## src/rtl/instruction_memory_loader_if.sv

```systemverilog
// instruction_memory_loader_if: word source / memory write-port bundle for the loader.
interface instruction_memory_loader_if #(parameter int CNT_W = 7);
  logic             inicio;
  logic [63:0]      base;
  logic             instr_valid;
  logic [31:0]      instr_in;
  logic             fin;
  logic             instr_ready;
  logic             mem_we;
  logic [63:0]      mem_direccion;
  logic [31:0]      mem_instruccion;
  logic             ocupado;
  logic             listo;
  logic             error;
  logic [CNT_W-1:0] palabras;
  modport master (
    output inicio, base, instr_valid, instr_in, fin,
    input  instr_ready, mem_we, mem_direccion, mem_instruccion, ocupado, listo, error, palabras
  );
  modport slave (
    input  inicio, base, instr_valid, instr_in, fin,
    output instr_ready, mem_we, mem_direccion, mem_instruccion, ocupado, listo, error, palabras
  );
endinterface

```

## src/rtl/instruction_memory_loader.sv

```systemverilog
// instruction_memory_loader: streams instruction words into memory at consecutive word addresses.
module instruction_memory_loader #(
  parameter int DEPTH = 64,
  parameter int CNT_W = 7
) (
  input logic                         clk,
  input logic                         reset,
  instruction_memory_loader_if.slave  bus
);
  typedef enum logic [1:0] {IDLE, CARGA, FIN} state_t;
  localparam logic [CNT_W-1:0] DEPTH_C = CNT_W'(DEPTH);
  state_t           state_q;
  logic [63:0]      base_q, dir_q;
  logic [31:0]      instr_q;
  logic [CNT_W-1:0] palabras_q, palabras_d;
  logic             we_q, error_q, ready, xfer;
  assign ready      = state_q == CARGA && palabras_q < DEPTH_C;
  assign xfer       = bus.instr_valid && ready;
  assign palabras_d = palabras_q + CNT_W'(1);
  always_ff @(posedge clk or posedge reset) begin
    if (reset) begin
      state_q    <= IDLE;
      base_q     <= '0;
      dir_q      <= '0;
      instr_q    <= '0;
      palabras_q <= '0;
      we_q       <= 1'b0;
      error_q    <= 1'b0;
    end else begin
      we_q <= xfer;
      if (xfer) begin
        dir_q      <= base_q + 64'({palabras_q, 2'b00});
        instr_q    <= bus.instr_in;
        palabras_q <= palabras_d;
      end
      case (state_q)
        IDLE:
          if (bus.inicio) begin
            if (bus.base[1:0] == 2'b00) begin
              base_q     <= bus.base;
              palabras_q <= '0;
              error_q    <= 1'b0;
              state_q    <= CARGA;
            end else error_q <= 1'b1;
          end
        // Filling to DEPTH without fin is a fault; an exact fill with fin is not.
        CARGA:
          if (xfer && (bus.fin || palabras_d == DEPTH_C)) begin
            state_q <= FIN;
            error_q <= !bus.fin;
          end
        FIN:     state_q <= IDLE;
        default: state_q <= IDLE;
      endcase
    end
  end
  assign bus.instr_ready     = ready;
  assign bus.mem_we          = we_q;
  assign bus.mem_direccion   = dir_q;
  assign bus.mem_instruccion = instr_q;
  assign bus.ocupado         = state_q == CARGA;
  assign bus.listo           = state_q == FIN;
  assign bus.error           = error_q;
  assign bus.palabras        = palabras_q;
endmodule

```

## src/flat_wrapper.sv

```systemverilog
// flat-port wrapper written by rule: the top's interface ports become plain ports
module instruction_memory_loader_flat 
#(
  parameter int DEPTH = 64,
  parameter int CNT_W = 7
)
  (clk, reset, bus_inicio, bus_base, bus_instr_valid, bus_instr_in, bus_fin, bus_instr_ready, bus_mem_we, bus_mem_direccion, bus_mem_instruccion, bus_ocupado, bus_listo, bus_error, bus_palabras);
  instruction_memory_loader_if #(.CNT_W(CNT_W)) bus_i ();
  input logic clk;
  input logic reset;
  input wire logic [$bits(bus_i.inicio)-1:0] bus_inicio;
  input wire logic [$bits(bus_i.base)-1:0] bus_base;
  input wire logic [$bits(bus_i.instr_valid)-1:0] bus_instr_valid;
  input wire logic [$bits(bus_i.instr_in)-1:0] bus_instr_in;
  input wire logic [$bits(bus_i.fin)-1:0] bus_fin;
  output wire logic [$bits(bus_i.instr_ready)-1:0] bus_instr_ready;
  output wire logic [$bits(bus_i.mem_we)-1:0] bus_mem_we;
  output wire logic [$bits(bus_i.mem_direccion)-1:0] bus_mem_direccion;
  output wire logic [$bits(bus_i.mem_instruccion)-1:0] bus_mem_instruccion;
  output wire logic [$bits(bus_i.ocupado)-1:0] bus_ocupado;
  output wire logic [$bits(bus_i.listo)-1:0] bus_listo;
  output wire logic [$bits(bus_i.error)-1:0] bus_error;
  output wire logic [$bits(bus_i.palabras)-1:0] bus_palabras;
  assign bus_i.inicio = bus_inicio;
  assign bus_i.base = bus_base;
  assign bus_i.instr_valid = bus_instr_valid;
  assign bus_i.instr_in = bus_instr_in;
  assign bus_i.fin = bus_fin;
  assign bus_instr_ready = bus_i.instr_ready;
  assign bus_mem_we = bus_i.mem_we;
  assign bus_mem_direccion = bus_i.mem_direccion;
  assign bus_mem_instruccion = bus_i.mem_instruccion;
  assign bus_ocupado = bus_i.ocupado;
  assign bus_listo = bus_i.listo;
  assign bus_error = bus_i.error;
  assign bus_palabras = bus_i.palabras;
  instruction_memory_loader #(.DEPTH(DEPTH), .CNT_W(CNT_W)) u_core (.clk(clk), .reset(reset), .bus(bus_i));
endmodule
```

## config.mk

```make
export PLATFORM = asap7
export DESIGN_NAME = instruction_memory_loader_flat
export DESIGN_NICKNAME = d
export VERILOG_FILES = /design/src/rtl/instruction_memory_loader_if.sv /design/src/rtl/instruction_memory_loader.sv /design/src/flat_wrapper.sv
export SDC_FILE = /design/constraint.sdc
export NUM_CORES = 1
export LEC_CHECK = 0
export BUFFER_PORTS_ARGS = -buffer_cell BUFx2_ASAP7_75t_R
export CORE_MARGIN = 1
export CORE_UTILIZATION = 57
export CORNER = BC
export CTS_CLUSTER_DIAMETER = 40
export CTS_CLUSTER_SIZE = 12
export DETAILED_ROUTE_END_ITERATION = 10
export PLACE_DENSITY = 0.88
export SYNTH_ARGS = -nofsm -noshare
export SYNTH_HDL_FRONTEND = slang
export SYNTH_SLANG_ARGS = --single-unit
```

## constraint.sdc

```tcl
# times in ps, capacitances in fF
create_clock -name clk -period 430 [get_ports clk]
set_input_delay 21.5 -clock clk [delete_from_list [all_inputs] [get_ports clk]]
set_output_delay 21.5 -clock clk [all_outputs]
set_load 0.5 [all_outputs]
```

# == Yosys cells after proc, flatten, opt, wreduce, memory -nomap -nowiden ==
# Cells that the tools add are included.
# totals
reg_bits,171
in_bits,101
output_inout_bits,108
elab_cells,39
# classes
n_addsub,2
n_lt_le_gt_ge,1
n_eq_ne,6
muxes,12
n_reduce_logical,11
# ops
cell,count
$add 64x9->64,1
$mux 7,4
$reduce_and 3->1,3
$add 7x1->7 const B,1
$eq 7x7->1 const B,1
$lt 7x7->1 const B,1
$mux 2,3
$logic_not 2->1,2
$ne 2x1->1 const B,2
$pmux 2 s2,1
$logic_and 1x1->1,3
$mux 1,3
$eq 2x1->1 const B,1
$eq 2x2->1 const B,1
$ne 2x2->1 const B,1
$pmux 1 s2,1
$reduce_bool 2->1,1
$logic_not 1->1,1
$logic_or 1x1->1,1

# == Logic depth before layout (Yosys ltp) ==
# depth
ltp_word,7
ltp_mapped,10
ltp_nobuf,8

# == Worst setup path before layout ==
# Ideal clock, no wire load.
# synth_timing
path_kind,register to register
startpoint,reg u_core.palabras_q[0] (netlist: u_core.bus.palabras[0])
endpoint,reg u_core.dir_q[36] (netlist: u_core.bus.mem_direccion[36])
setup_ps,14.7
t_arrival_ps,258.0
required_time_ps,415.3
path_slack_ps,157.2
stages_incl_launch_ff,11
n_path_buf,2
synth_period_minus_slack_ps,272.8
cell_sequence,DFFASRHQNx1 BUFx2 NOR2x1 FAx1 MAJx2 OAI21x1 AOI211x1 BUFx2 OR4x1 XOR2x2 AO21x1
# synth_via
elab_chain_cells,3
word_cells_on_any_way,4
cone_classes,add/sub (1); order compare (1); reduce/logical (2)
# synth_rtl
element,line_no,text
from (decl),instruction_memory_loader.sv:15,"logic [CNT_W-1:0] palabras_q, palabras_d;"
from (signal assigned),instruction_memory_loader.sv:34,palabras_q <= palabras_d;
"parallel branches: the longest is 3 deep, another holds $add 64x9->64",n/a,
to (signal assigned),instruction_memory_loader.sv:32,"dir_q <= base_q + 64'({palabras_q, 2'b00});"
to (decl),instruction_memory_loader.sv:13,"logic [63:0] base_q, dir_q;"
# Several ways; the timed one is not identified.
# A chain may end at the register's enable or synchronous reset.

# == Final worst setup path ==
# layout_timing
startpoint,reg u_core.palabras_q[6] (netlist: u_core.bus.palabras[6])
endpoint,reg u_core.palabras_q[4] (netlist: u_core.bus.palabras[4])
# layout_via
elab_chain_cells,7
# layout_rtl
element,line_no,text
$lt 7x7->1 (*),instruction_memory_loader.sv:17,assign ready = state_q == CARGA && palabras_q < DEPTH_C;
$logic_and 1x1->1 (*),instruction_memory_loader.sv:17,
$logic_and 1x1->1 (*),instruction_memory_loader.sv:18,assign xfer = bus.instr_valid && ready;
$mux 7 (*),instruction_memory_loader.sv:31,if (xfer) begin
$mux 7,instruction_memory_loader.sv:39,if (bus.base[1:0] == 2'b00) begin
$mux 7,instruction_memory_loader.sv:38,if (bus.inicio) begin
$mux 7 (*),instruction_memory_loader.sv:36,case (state_q)
# Mark *: on every way between the ends. The rest lies on a longest branch, timed or not.

==> impl_metrics.toml <==
[status]
status = "finished, violations left"
violations = "max-slew violations"

[sta]
finalHoldViolCount = 0
rsz0062_at_grt = "false"
period_share = 0.896
finalSetupViolations = 0
max_freq_mhz = 2600
layout_setup_ws_ps = 44.8
whs_ps = 3.85
tightest_slew_ps = 359
skew_ps = 5.78
fin_crit_ps = 385
max_slew_margin = -0.121
drv_slew = 34
tns_ps = 0

[clock_network]
h-tree-depth = 4
cts_root_buf = "BUFx4"
cts_tree = "built"
cts_setup_buffers = 0
cts.clk_slew.worst_paths_ps = 19
cts_sinks = 171
cts_made_buffers = 17
cts_buffer_depth = 2
clk_latency_ps = 65

[routing]
m3_length_mm = 1.87
highest_layer = "M5"
m4WireLength_um = 458
wl_per_cell_um = 2.11
via_per_inst = 6.91
route.detailed.drc = 0
ant_nets = 0
num_vias = 11500
drt_iter0_markers = 265
drt-total-wl_mm = 3.53
wl_m2_mm = 1.05
drt_pass1_iterations = 4

[finish]
final_cells = 1669
area_growth_pct = 34.7
fillers = 1005
drive_gt1_frac = 0.499
fin_util = 0.788
nets = 1646
fin_area_sq_um = 183
insertedDiodeCount = 0

[synth]
syn_area_per_cell_sq_um = 0.145
yosysTopAreaCell = "DFFASRHQNx1"
netlist_area_sq_um = 136
synthTopCellsByArea = "DFFASRHQNx1 (48%), OA21x2 (8.2%), NAND2x1 (4.9%)"
synth.most_common_cell = "DFFASRHQNx1"
synthTopCellsByCount = "DFFASRHQNx1 (171), INVx1 (126), OA21x2 (109)"
seq_area_frac_synth = 0.476
ys_ff_latch = 171
synth_async_sr_flop_share = 1.00
synthFlopType = "DFFASRHQNx1"
ys_warn_count = 1
synthCells = 942
yosysTopAreaCellShare = 0.476
synth.distinct_cells = 36

[placed_design]
dp.final_hpwl_mm = 2.20
gp_congestion = 0.577
pre_cts_slack_ps = 108
placed_cell_area_sq_um = 159
dpl.cell_count = 1385
port_buffers = 208

[critical_path]
max_stage_delay_ps = 61
cpMaxStageDelayCell = "OR4x1"
crit_arrival_ps = 434
worstReg2RegEnd = "u_core.bus.palabras[4]"
worstRegToRegCells = 7
crit_type = "reg2reg"
path_cells = "INVx1 > OR4x2 > BUFx6f > OR4x1 > OR2x2 > NAND2x1 > OA211x2"
required_ps = 478
reg2reg_setup_slack_ps = 45
path_max_fanout = 114
reg2reg_from = "u_core.bus.palabras[6]"
cp-start-kind = "flop"
cp-end-kind = "flop"

[global_routing]
grt_pass1_wl_mm = 5.47
grt_pass1_vias = 10900
grt_use_total = 0.140
grt_max_degree = 115
grt_overflow = 0

[floorplanning]
initial_core_util = 0.585
row_count = 56
core_sq_um = 233
ios = 209
dieWidth_um = 17.5
floorplan.die_area_sq_um = 305
dieHeight_um = 17.5

[job]
maxCapViolCount = 0

[power_and_ir_drop]
cellPowerDensity_nw_per_um2 = 20000
p_total_mw = 3.67
power_leakage_nw = 95.6
max-vdd-ir-drop_mv = 7.35

[hold_path]
hp-class = "in2reg"
min_to = "u_core.bus.error"
whs_path_depth = 4
hold_start = "bus_base[0]"
==> worst max-delay path: cells and delay by family, from the launching register on <==
family,cells,cell delay (ps)
and+or+nand+nor,4,131
DFF,1,56
AOI/OAI and AO/OA,1,21
buffers and inverters,2,47
==> routing by layer <==
metal / vias up / track usage
M1: 4195 / -
M2: 6098 / 0.300
M3: 1045 / 0.308
M4: 188 / 0.0345
M5: 0 / 0.0378
M6: 0 / 0
M7: - / 0
==> logic make-up (layout without fill, tap and decap cells) <==
family / Yosys count / after routing / share of synthesized area
and+or+nand+nor: 324 / 324 / 0.220
other: 1 / 171 / 0.000321
adders and majority gates: 4 / 4 / 0.00439
DFF: 171 / 171 / 0.476
xor gates and xnor gates: 30 / 30 / 0.0353
buffers and inverters: 182 / 627 / 0.0740
AOI/OAI and AO/OA: 230 / 230 / 0.190
==> area by class of cell <==
| cell class | count | area [sq um] | share of cell area |
|---|---|---|---|
| clock buffers | 21 | 4.24 | 0.0231 |
| multi-input cells | 588 | 61.4 | 0.334 |
| flip-flops and latches | 171 | 64.8 | 0.353 |
| well taps | 112 | 3.27 | 0.0178 |
| inverters | 126 | 5.55 | 0.0303 |
| repair buffers | 469 | 34.7 | 0.189 |
| clock inverters | 11 | 2.00 | 0.0109 |
| tie cells | 171 | 7.48 | 0.0408 |
==> worst max-delay path by stage <==
stage          slack [ps]              startpoint                            to
6_report               45  u_core.bus.palabras[6]        u_core.bus.palabras[4]
5_1_grt                93  u_core.bus.palabras[4]  u_core.bus.mem_direccion[21]
4_1_cts               104  u_core.bus.palabras[4]  u_core.bus.mem_direccion[21]
3_5_place_dp          108  u_core.bus.palabras[4]  u_core.bus.mem_direccion[21]
3_3_place_gp          112  u_core.bus.palabras[4]  u_core.bus.mem_direccion[21]
2_1_floorplan          87                   reset              u_core.base_q[0]
==> cells in the final DEF (no fill, tap or decap), drive strengths merged <==
master     Yosys  routed
AOI211         5       5
AND3          23      23
OR5           18      18
AO221          2       2
BUF           56     490
AND4           2       2
NAND2         76      76
OR3           45      45
AOI22          3       3
OAI22          2       2
XNOR2         11      11
AOI21          6       6
NOR3           1       1
DFFASRHQN    171     171
XOR2          19      19
AO22           3       3
MAJ            3       3
TIEHI          1     171
AOI221         1       1
NOR2          22      22
AND2          36      36
INV          126     133
OAI21         21      21
OA211         21      21
AO31          12      12
FA             1       1
OR2           52      52
OA21         109     109
AO21          45      45
OR4           49      49
CKINVDC        0       4
==> sequential cells by signal, summed over array words and instances (netlist names) <==
| register | cells |
|---|---|
| u_core.state_q | 2 |
| u_core.bus.mem_direccion | 64 |
| u_core.bus.error | 1 |
| u_core.bus.palabras | 7 |
| u_core.bus.mem_instruccion | 32 |
| u_core.bus.mem_we | 1 |
| u_core.base_q | 64 |
==> report_power, final <==
group	internal, mW	switching, mW	leakage (nW)
sequential	1.04	0.285	20.7
combinational	1.02	0.769	70.0
clock	0.297	0.259	4.97
total	2.36	1.31	95.6
==> what timing repair did <==
action,in CTS,in global routing
hold endpoints to repair,97,52
hold buffers,249,2
gates resized for setup,0,0
Note: power is estimated with default switching activity, not from simulation.
